`src/rtl/poly_operand_sequencer_pkg.sv`:
```
// Shared definitions for the polynomial-unit operand sequencer: state encoding,
// operand slot indices and the unit's native data width.
package poly_operand_sequencer_pkg;

    localparam int unsigned PolyWidth = 8;

    typedef enum logic [2:0] {
        StIdle,
        StSetup,
        StPress,
        StRelease,
        StCompute,
        StCapture
    } seq_state_e;

    localparam logic [1:0] OpA = 2'd0;
    localparam logic [1:0] OpB = 2'd1;
    localparam logic [1:0] OpC = 2'd2;
    localparam logic [1:0] OpX = 2'd3;

    function automatic int unsigned phase_max(input int unsigned hold, input int unsigned gap,
                                              input int unsigned latency);
        int unsigned m;
        m = hold;
        if (gap > m) m = gap;
        if (latency > m) m = latency;
        return m;
    endfunction

endpackage

```
`src/rtl/poly_operand_sequencer_if.sv`:
```
// Operand-load bus between the sequencer (master) and the polynomial unit (slave).
interface poly_operand_sequencer_if
    import poly_operand_sequencer_pkg::*;
#(
    parameter int unsigned WIDTH = PolyWidth
);

    logic [WIDTH-1:0] seq_data;
    logic             seq_go;
    logic [WIDTH-1:0] dut_result;

    modport master (
        output seq_data,
        output seq_go,
        input  dut_result
    );

    modport slave (
        input  seq_data,
        input  seq_go,
        output dut_result
    );

endinterface

```
`src/rtl/poly_operand_sequencer_seq_phase_timer.sv`:
```
// Loadable phase down-counter; zero flags the last cycle of the current phase.
module poly_operand_sequencer_seq_phase_timer #(
    parameter int unsigned CntWidth = 3
) (
    input  logic                clk,
    input  logic                reset,
    input  logic                load,
    input  logic [CntWidth-1:0] load_val,
    output logic                zero
);

    logic [CntWidth-1:0] count_q;

    always_ff @(posedge clk or posedge reset) begin
        if (reset) begin
            count_q <= '0;
        end else if (load) begin
            count_q <= load_val;
        end else if (count_q != '0) begin
            count_q <= count_q - 1'b1;
        end
    end

    assign zero = (count_q == '0);

endmodule

```
`src/rtl/poly_operand_sequencer.sv`:
```
// Serial operand-load initiator: latches A/B/C/X on start, presents each with a press/release
// of go, then captures the polynomial unit's result after a fixed compute latency.
module poly_operand_sequencer
    import poly_operand_sequencer_pkg::*;
#(
    parameter int unsigned WIDTH   = PolyWidth,
    parameter int unsigned HOLD    = 2,
    parameter int unsigned GAP     = 2,
    parameter int unsigned LATENCY = 6
) (
    input  logic                     clk,
    input  logic                     reset,
    input  logic                     start,
    input  logic [WIDTH-1:0]         a_in,
    input  logic [WIDTH-1:0]         b_in,
    input  logic [WIDTH-1:0]         c_in,
    input  logic [WIDTH-1:0]         x_in,
    poly_operand_sequencer_if.master poly_bus,
    output logic [WIDTH-1:0]         result,
    output logic                     busy,
    output logic                     done,
    output logic [1:0]               op_idx
);

    localparam int unsigned PhaseMax = phase_max(HOLD, GAP, LATENCY);
    localparam int unsigned TmrWidth = $clog2(PhaseMax + 1);

    // A phase of N cycles loads N-1 so that zero marks its final cycle.
    localparam logic [TmrWidth-1:0] HoldLoad = TmrWidth'(HOLD - 1);
    localparam logic [TmrWidth-1:0] GapLoad  = TmrWidth'(GAP - 1);
    localparam logic [TmrWidth-1:0] LatLoad  = TmrWidth'(LATENCY - 1);

    seq_state_e                 state_q;
    logic [3:0][WIDTH-1:0]      ops_q;
    logic [1:0]                 op_idx_q;
    logic [1:0]                 op_next;
    logic [WIDTH-1:0]           seq_data_q;
    logic                       seq_go_q;
    logic [WIDTH-1:0]           result_q;
    logic                       busy_q;
    logic                       done_q;

    logic                       tmr_load;
    logic [TmrWidth-1:0]        tmr_val;
    logic                       tmr_zero;

    assign op_next = op_idx_q + 2'd1;

    // Reload the timer on every state transition with the length of the phase being entered.
    always_comb begin
        tmr_load = 1'b0;
        tmr_val  = '0;
        unique case (state_q)
            StIdle:    tmr_load = start;
            StSetup: begin
                tmr_load = 1'b1;
                tmr_val  = HoldLoad;
            end
            StPress: begin
                tmr_load = tmr_zero;
                tmr_val  = GapLoad;
            end
            StRelease: begin
                tmr_load = tmr_zero;
                tmr_val  = (op_idx_q == OpX) ? LatLoad : '0;
            end
            StCompute: tmr_load = tmr_zero;
            StCapture: tmr_load = 1'b1;
            default:   tmr_load = 1'b0;
        endcase
    end

    poly_operand_sequencer_seq_phase_timer #(
        .CntWidth (TmrWidth)
    ) u_seq_phase_timer (
        .clk      (clk),
        .reset    (reset),
        .load     (tmr_load),
        .load_val (tmr_val),
        .zero     (tmr_zero)
    );

    always_ff @(posedge clk or posedge reset) begin
        if (reset) begin
            state_q    <= StIdle;
            ops_q      <= '0;
            op_idx_q   <= OpA;
            seq_data_q <= '0;
            seq_go_q   <= 1'b0;
            result_q   <= '0;
            busy_q     <= 1'b0;
            done_q     <= 1'b0;
        end else begin
            done_q <= 1'b0;
            unique case (state_q)
                StIdle: begin
                    if (start) begin
                        ops_q      <= {x_in, c_in, b_in, a_in};
                        op_idx_q   <= OpA;
                        seq_data_q <= a_in;
                        busy_q     <= 1'b1;
                        state_q    <= StSetup;
                    end
                end
                StSetup: begin
                    seq_go_q <= 1'b1;
                    state_q  <= StPress;
                end
                StPress: begin
                    if (tmr_zero) begin
                        seq_go_q <= 1'b0;
                        state_q  <= StRelease;
                    end
                end
                StRelease: begin
                    if (tmr_zero) begin
                        if (op_idx_q == OpX) begin
                            state_q <= StCompute;
                        end else begin
                            op_idx_q   <= op_next;
                            seq_data_q <= ops_q[op_next];
                            state_q    <= StSetup;
                        end
                    end
                end
                StCompute: begin
                    if (tmr_zero) state_q <= StCapture;
                end
                StCapture: begin
                    result_q <= poly_bus.dut_result;
                    done_q   <= 1'b1;
                    busy_q   <= 1'b0;
                    state_q  <= StIdle;
                end
                default: state_q <= StIdle;
            endcase
        end
    end

    assign poly_bus.seq_data = seq_data_q;
    assign poly_bus.seq_go   = seq_go_q;
    assign result            = result_q;
    assign busy              = busy_q;
    assign done              = done_q;
    assign op_idx            = op_idx_q;

endmodule

```
`src/flat_wrapper.sv`:
```
// flat-port wrapper written by rule: the top's interface ports become plain ports
module poly_operand_sequencer_flat import poly_operand_sequencer_pkg::*;
#(
    parameter int unsigned WIDTH   = PolyWidth,
    parameter int unsigned HOLD    = 2,
    parameter int unsigned GAP     = 2,
    parameter int unsigned LATENCY = 6
)
  (clk, reset, start, a_in, b_in, c_in, x_in, result, busy, done, op_idx, poly_bus_seq_data, poly_bus_seq_go, poly_bus_dut_result);
  poly_operand_sequencer_if #(.WIDTH(WIDTH)) poly_bus_i ();
  input  logic clk;
  input  logic reset;
  input  logic start;
  input  logic [WIDTH-1:0] a_in;
  input  logic [WIDTH-1:0] b_in;
  input  logic [WIDTH-1:0] c_in;
  input  logic [WIDTH-1:0] x_in;
  output logic [WIDTH-1:0] result;
  output logic busy;
  output logic done;
  output logic [1:0] op_idx;
  output wire logic [$bits(poly_bus_i.seq_data)-1:0] poly_bus_seq_data;
  output wire logic [$bits(poly_bus_i.seq_go)-1:0] poly_bus_seq_go;
  input wire logic [$bits(poly_bus_i.dut_result)-1:0] poly_bus_dut_result;
  assign poly_bus_seq_data = poly_bus_i.seq_data;
  assign poly_bus_seq_go = poly_bus_i.seq_go;
  assign poly_bus_i.dut_result = poly_bus_dut_result;
  poly_operand_sequencer #(.WIDTH(WIDTH), .HOLD(HOLD), .GAP(GAP), .LATENCY(LATENCY)) u_core (.clk(clk), .reset(reset), .start(start), .a_in(a_in), .b_in(b_in), .c_in(c_in), .x_in(x_in), .poly_bus(poly_bus_i), .result(result), .busy(busy), .done(done), .op_idx(op_idx));
endmodule
```
`config.mk`:
```
export PLATFORM = asap7
export DESIGN_NAME = poly_operand_sequencer_flat
export DESIGN_NICKNAME = d
export VERILOG_FILES = /design/src/rtl/poly_operand_sequencer_pkg.sv /design/src/rtl/poly_operand_sequencer_if.sv /design/src/rtl/poly_operand_sequencer_seq_phase_timer.sv /design/src/rtl/poly_operand_sequencer.sv /design/src/flat_wrapper.sv
export SDC_FILE = /design/constraint.sdc
export NUM_CORES = 1
export LEC_CHECK = 0
export ABC_AREA = 1
export BUFFER_PORTS_ARGS = -buffer_cell BUFx2_ASAP7_75t_R
export CAP_MARGIN = 40
export CORE_MARGIN = 3
export CORE_UTILIZATION = 40
export CORNER = WC
export DETAILED_ROUTE_END_ITERATION = 7
export GPL_TIMING_DRIVEN = 1
export SKIP_CTS_REPAIR_TIMING = 1
export SLEW_MARGIN = 20
export SYNTH_ARGS = -nofsm -noshare
export SYNTH_HDL_FRONTEND = slang
export SYNTH_SLANG_ARGS = --single-unit
```
`constraint.sdc`:
```
# times in ps, capacitances in fF
create_clock -name clk -period 1020 [get_ports clk]
set_input_delay 51 -clock clk [delete_from_list [all_inputs] [get_ports clk]]
set_output_delay 51 -clock clk [all_outputs]
set_load 2 [all_outputs]
```
==> summary.md, run 1 <==
| Metric | Value |
|---|---|
| CTS tree | `done` |
| Endpoint kind of the worst setup timing path | `flop` |
| Buffers added on ports | `63` |
| FF-to-FF End | `u_core.op_idx[1]` |
| Maximum root-to-sink buffer count | `2` |
| Tightest Pin Transition | `approximately 240 ps` |
| Hold crit path type | `in2reg` |
| Area share of the largest cell type after synthesis | `45.0%` |
| Wire length of the first global-routing pass | `1550 um` |
| Yosys synthesis warning count | `1` |
| Pwr per Cell Area | `between 4000 and 5000 nW/um^2` |
| Number of vias per cell after detailed routing | `roughly 5.6` |
| Post-layout utilization of the core | `roughly half` |
| Die boundary height | `17.1 um` |
| Number of DRC violations after detailed-routing iteration 0 | `between 80 and 90` |
| Min-Delay Path Depth | `3` |
| Full die area | `294 um^2` |
| Leading cell types by total area after synthesis | `DFFASRHQNx1, NOR2x1, OAI21x1` |
| M2 track utilization from global routing | `just under 9%` |
| Global-route congestion overflow total | `0` |
| Share of synthesized flip-flops with an asynchronous set or reset | `100%` |
| Leakage power total | `0.568 uW` |
| Average footprint of a synthesized cell | `0.147 um^2` |
| Largest net degree at the start of global routing | `between 60 and 70` |
| Busiest grt layer | `M2` |
| Setup crit start | `u_core.state_q[2]` |
| Post-synthesis register bit count | `59` |
| Antenna diode count | `0` |
| Number of distinct standard cells referenced by the synthesized netlist | `32` |
| Buffer type at the clock tree root | `BUFx4` |
| I/O Pins | `between 60 and 70` |
| Power, Total | `299 uW` |
| Seq/Total Area, Yosys | `45.0%` |
| Syn-to-layout area delta | `23.7%` |
| Count of antenna-violating nets left after detailed routing | `0` |
| HPWL reported at the end of detailed placement | `between 700 and 800 um` |
| # nets final | `roughly 540` |
| Dominant cell by count in the synthesized netlist | `NOR2x1` |
| Clock buffer count from CTS | `9` |
| RSZ-0062 raised after global routing | `false` |
| Setup-violating endpoint count in the final report | `0` |
| Remaining routing DRC violations | `0` |
| Launch point of the worst hold path | `poly_bus_dut_result[6]` |
| Reg-to-Reg Start | `u_core.state_q[2]` |
| Clock insertion delay at the later pin of the skew report | `about 88 ps` |
| Worst reg-to-reg setup slack | `502 ps` |
| Number of max-cap violations | `0` |
| Drt first pass iters | `3` |
| Post-layout minimum cycle time | `518 ps` |
| Clock Skews | `5.59 ps` |
| Synthesized instance count | `338` |
| Total routed wirelength | `1010 um` |
| Final hold viol count | `0` |
| Maximum level of the CTS H-tree | `3` |
| Worst slew margin relative to its limit | `24.9%` |
| Biggest area consumer among synthesized cells | `DFFASRHQNx1` |
| Starting utilization of the core area | `a little over 40%` |
| Post-CTS clock slew at the launch and capture registers of the worst setup and hold paths | `30 ps` |
| Largest fanout on the critical path | `12` |
| WP data required | `1099 ps` |
| Commonest cells in the synthesized netlist | `NOR2x1, DFFASRHQNx1, INVx1, OAI21x1, AO21x1` |
| Worst VDD drop | `roughly 2.5 mV` |
| Global placer's final weighted congestion | `0.525` |
| Routed len/inst | `1.75 um` |
| Width of the die | `17.1 um` |
| Global-route usage over all layers | `4.12%` |
| Cell area after synthesis | `49.7 um^2` |
| Share of cells above drive strength 1 | `between 30% and 40%` |
| Count of pins over their slew limit | `0` |
| Sinks on the clock net | `a little under 60` |
| M3 track utilization from global routing | `between 6 and 7%` |
| Outcome | `finished, final reports clean` |
| Data arrival at the endpoint of the critical path | `597 ps` |
| Filler cells | `around 630` |
| Core region area | `120 um^2` |
| Type of the setup path with the least slack | `reg2reg` |
| Global routing usage on M4 | `2.67%` |
| Via count of the first global-routing pass | `2947` |
| Worst Reg2Reg Path Length in Cells | `6` |
| WHS Endpoint | `u_core.result[6]` |
| Final cycle utilization of the critical path | `between 50 and 60%` |
| Setup_tns | `0 ps` |
| Most used flip-flop cell after synthesis | `DFFASRHQNx1` |
| Total number of vias | `3240` |
| Row cnt | `40` |
| Critical path launch point type | `flop` |
| Upper clock frequency limit | `1930 MHz` |
-- cell type report --
type,count,area [um^2],area share [%]
tie cells,59,2.58,4.20
multi-input cells,207,22.1,36.0
inverters,53,2.61,4.24
clock buffers,15,1.85,3.01
flip-flops and latches,59,22.4,36.4
well taps,80,2.33,3.79
repair buffers,104,7.63,12.4
-- metal layers --
| metal | wire (um) | vias to the layer above |
|---|---|---|
| M7 | 0 | - |
| M6 | 0 | 0 |
| M5 | 67 | 2 |
| M4 | 103 | 44 |
| M3 | 425 | 130 |
| M2 | 411 | 1751 |
| M1 | - | 1313 |
-- cell usage in the layout, fill, tap and decap left out, types with 2 or more instances in the layout --
master	n
NOR2x2	3
TIEHIx1	59
AND3x1	6
AOI21x1	4
OAI21x1	32
NOR2x1	60
AND2x4	2
NAND2x1	14
BUFx4	9
OAI22x1	9
BUFx10	3
DFFASRHQNx1	59
INVx1	46
AO21x1	22
AND2x2	9
BUFx2	105
NAND3x2	4
INVx2	3
OA21x2	10
AO21x2	20
NAND2x2	6
-- critical path, cell delays in order, from the launching register on --
cell	delay, ps
DFFASRHQNx1	190
INVx8	43
NOR3x2	57
OA21x2	90
INVx1	38
NAND2x2	60
OAI21x1	25
-- how the worst max path moves through the flow --
stage / to / slack [ps]
6_report: u_core.op_idx[1] / 502
5_1_grt: u_core.poly_bus.seq_data[6] / 479
4_1_cts: u_core.poly_bus.seq_data[5] / 499
3_5_place_dp: u_core.op_idx[1] / 504
3_3_place_gp: u_core.op_idx[0] / 509
2_1_floorplan: u_core.poly_bus.seq_data[0] / 678
-- stage by stage --
stage	setup slack (ps)	cells	hold WS, ps	instance area, um^2
detailed placement	504	525	82.8	56.9
floorplan	678	396	61.6	52.2
CTS	499	540	-12.7	58.8
finish	502	577	8.58	61.5
global route	479	577	2.27	61.5
global placement	509	525	84.6	56.9
-- cell families after synthesis --
kind of cell | Yosys count | synth area share [%]
simple gates | 106 | 22.2
other cells | 1 | 0.0880
xor+xnor | 2 | 0.646
buf+inv | 71 | 10.4
compound gates | 99 | 21.7
flops | 59 | 45.0
-- registers in the layout, indices dropped and copies added (netlist names) --
signal                            count
u_core.op_idx                         2
u_core.poly_bus.seq_go                1
u_core.u_seq_phase_timer.count_q      3
u_core.state_q                        3
u_core.busy                           1
u_core.done                           1
u_core.result                         8
u_core.ops_q                         32
u_core.poly_bus.seq_data              8
-- where the power goes --
part           internal [uW]  switching, uW  total, uW
clock network           26.0           18.1       44.1
logic                   65.7           86.4        152
registers               83.5           18.5        102
total                    175            123        299
(Power assumes the default switching activity.)
==> inputs of run 2 (changes only) <==
==> constraint.sdc (replaced) <==
# times in ps, capacitances in fF
create_clock -name clk -period 490 [get_ports clk]
set_input_delay 24.5 -clock clk [delete_from_list [all_inputs] [get_ports clk]]
set_output_delay 24.5 -clock clk [all_outputs]
set_load 2 [all_outputs]
==> run 2 against run 1 <==
  * Clock power up 120%
  * Power up 110%
  * Sequential share of layout area down 2.1 points
  * Maximum frequency up 17%
  * Die area unchanged
  * Final cell count up 8.3%
  * Utilization up 3.1 points
  * Setup slack worse by 460 ps
  * Flip-flop and latch count unchanged
  * Worst hold slack worse by 6.2 ps
  * Non-clock buffer count up 48
  * Wire length up 6.4%
  * Largest power group unchanged
==> summary.md, run 2 (synthesis results as in run 1) <==
| Metric | Value |
|---|---|
| Total routed wirelength | `~1100 um` |
| Global-route congestion overflow total | `0` |
| Drt first pass iters | `3` |
| Antenna diode count | `0` |
| Largest fanout on the critical path | `30` |
| Wire length of the first global-routing pass | `1600 um` |
| Tightest Pin Transition | `199 ps` |
| Fin Hold WS | `approximately 2.4 ps` |
| Clock Skews | `5.38 ps` |
| Non-filler instance count after layout | `between 600 and 700` |
| Reg-to-Reg Start | `u_core.state_q[1]` |
| Worst path top cell family by delay | `flip-flops` |
| List of cells traversed by the critical path | `NAND3x2, NOR2x1, BUFx3, NOR2x1, AO21x2` |
| Worst Reg2Reg Path Length in Cells | `5` |
| Buffer type at the clock tree root | `BUFx4` |
| Hold crit path type | `in2async` |
| Post-layout minimum cycle time | `between 400 and 500 ps` |
| Die boundary height | `between 15 and 20 um` |
| HPWL reported at the end of detailed placement | `approximately 800 um` |
| Pwr per Cell Area | `9750 nW/um^2` |
| Largest net degree at the start of global routing | `43` |
| Count of antenna-violating nets left after detailed routing | `0` |
| Worst VDD drop | `4.86 mV` |
| Starting utilization of the core area | `between 40% and 50%` |
| Multi-input logic area | `22.1 um^2` |
| Full die area | `294 um^2` |
| Clock buffer count from CTS | `9` |
| Critical path launch point type | `flop` |
| RSZ-0062 raised after global routing | `false` |
| FF-to-FF End | `u_core.ops_q[18]` |
| Share of cells above drive strength 1 | `42.4%` |
| Final hold viol count | `0` |
| Data arrival at the endpoint of the critical path | `504 ps` |
| Maximum root-to-sink buffer count | `2` |
| Power, Total | `~640 uW` |
| Width of the die | `17.1 um` |
| Number of max-cap violations | `0` |
| Placed Cells incl. Taps | `532` |
| Number of vias per cell after detailed routing | `5.59` |
| Final cycle utilization of the critical path | `approximately 91%` |
| Global placer's final weighted congestion | `0.533` |
| WP data required | `between 500 and 600 ps` |
| Worst slew margin relative to its limit | `37.8%` |
| Post-CTS clock slew at the launch and capture registers of the worst setup and hold paths | `approximately 28 ps` |
| Core region area | `roughly 120 um^2` |
| Type of the setup path with the least slack | `reg2reg` |
| Setup_tns | `0 ps` |
| I/O Pins | `64` |
| Largest register by flop count | `u_core.ops_q` |
| Sinks on the clock net | `59` |
| Buffers added on ports | `63` |
| # nets final | `slightly below 600` |
| Slowest CP cell | `DFFASRHQNx1` |
| Delay of the slowest cell on the worst path | `154 ps` |
| Sum of buffers and inverters on the critical path | `1` |
| Filler cells | `about 650` |
| Global-route usage over all layers | `under 10%` |
| Most used cell, CP | `NOR2x1` |
| Via count of the first global-routing pass | `2985` |
| Final Instance Area | `~65 um^2` |
| Sequential cell area in the final layout | `22.4 um^2` |
| Worst reg-to-reg setup slack | `45 ps` |
| Routed len/inst | `between 1.5 and 2 um` |
| Outcome | `finished, final reports clean` |
| Most common library cell in the layout ignoring fill and taps | `BUFx2` |
| Number of flip-flops in the largest register | `32` |
| Number of DRC violations after detailed-routing iteration 0 | `52` |
| Row cnt | `40` |
| Endpoint kind of the worst setup timing path | `flop` |
| Commonest non-fill, non-tap cells in the layout | `BUFx2, NOR2x1, DFFASRHQNx1, TIEHIx1, INVx1` |
| Setup-violating endpoint count in the final report | `0` |
| Upper clock frequency limit | `about 2200 MHz` |
| Count of pins over their slew limit | `0` |
| Syn-to-layout area delta | `31.2%` |
| Cell area reported after detailed placement | `57.5 um^2` |
| Total number of vias | `3495` |
| Leakage power total | `0.621 uW` |
| Maximum level of the CTS H-tree | `3` |
| Remaining routing DRC violations | `0` |
| CTS tree | `done` |
| Clock insertion delay at the later pin of the skew report | `89 ps` |
## run 2: worst max path at each step
stage                                        start                     endpoint  slack (ps)  cells past startpoint
6_report                         u_core.state_q[1]             u_core.ops_q[18]          45                      5
5_1_grt                          u_core.state_q[1]             u_core.ops_q[18]          33                      5
4_1_cts                          u_core.state_q[1]  u_core.poly_bus.seq_data[5]          49                      6
2_1_floorplan  u_core.u_seq_phase_timer.count_q[0]  u_core.poly_bus.seq_data[0]         148                      5
3_5_place_dp                     u_core.state_q[1]             u_core.op_idx[0]          52                      6
3_3_place_gp                     u_core.state_q[1]  u_core.poly_bus.seq_data[7]          60                      6
## run 2: report_power, final
part | switching [uW] | internal (uW)
combinational | 182 | 142
clock | 37.5 | 59.0
sequential | 40.4 | 174
## run 2: routing by layer
metal  vias to the layer above  wire [um]  GRT usage [%]
M7                           -          0              0
M6                           0          0              0
M5                           0         62           2.27
M4                          46        112           2.66
M3                         143        484           7.12
M2                        1896        413           9.27
M1                        1410          -              -
## run 2: layout make-up
class                   instances  share of cell area, %
multi-input cells             207                   33.9
repair buffers                152                   17.1
well taps                      80                   3.58
tie cells                      59                   3.96
inverters                      53                   4.00
clock buffers                  15                   3.06
flip-flops and latches         59                   34.3
## run 2: tightest hold or removal path, cell delays in order
cell	delay, ps
BUFx2	23
BUFx2	29
INVx3	65
## run 2: through the flow
step | worst slack [ps] | util [%]
detailed placement | 51.9 | 48.1
global route | 33.2 | 54.5
finish | 45.3 | 54.5
CTS | 49.1 | 49.8
floorplan | 148 | -
global placement | 60.1 | 48.1
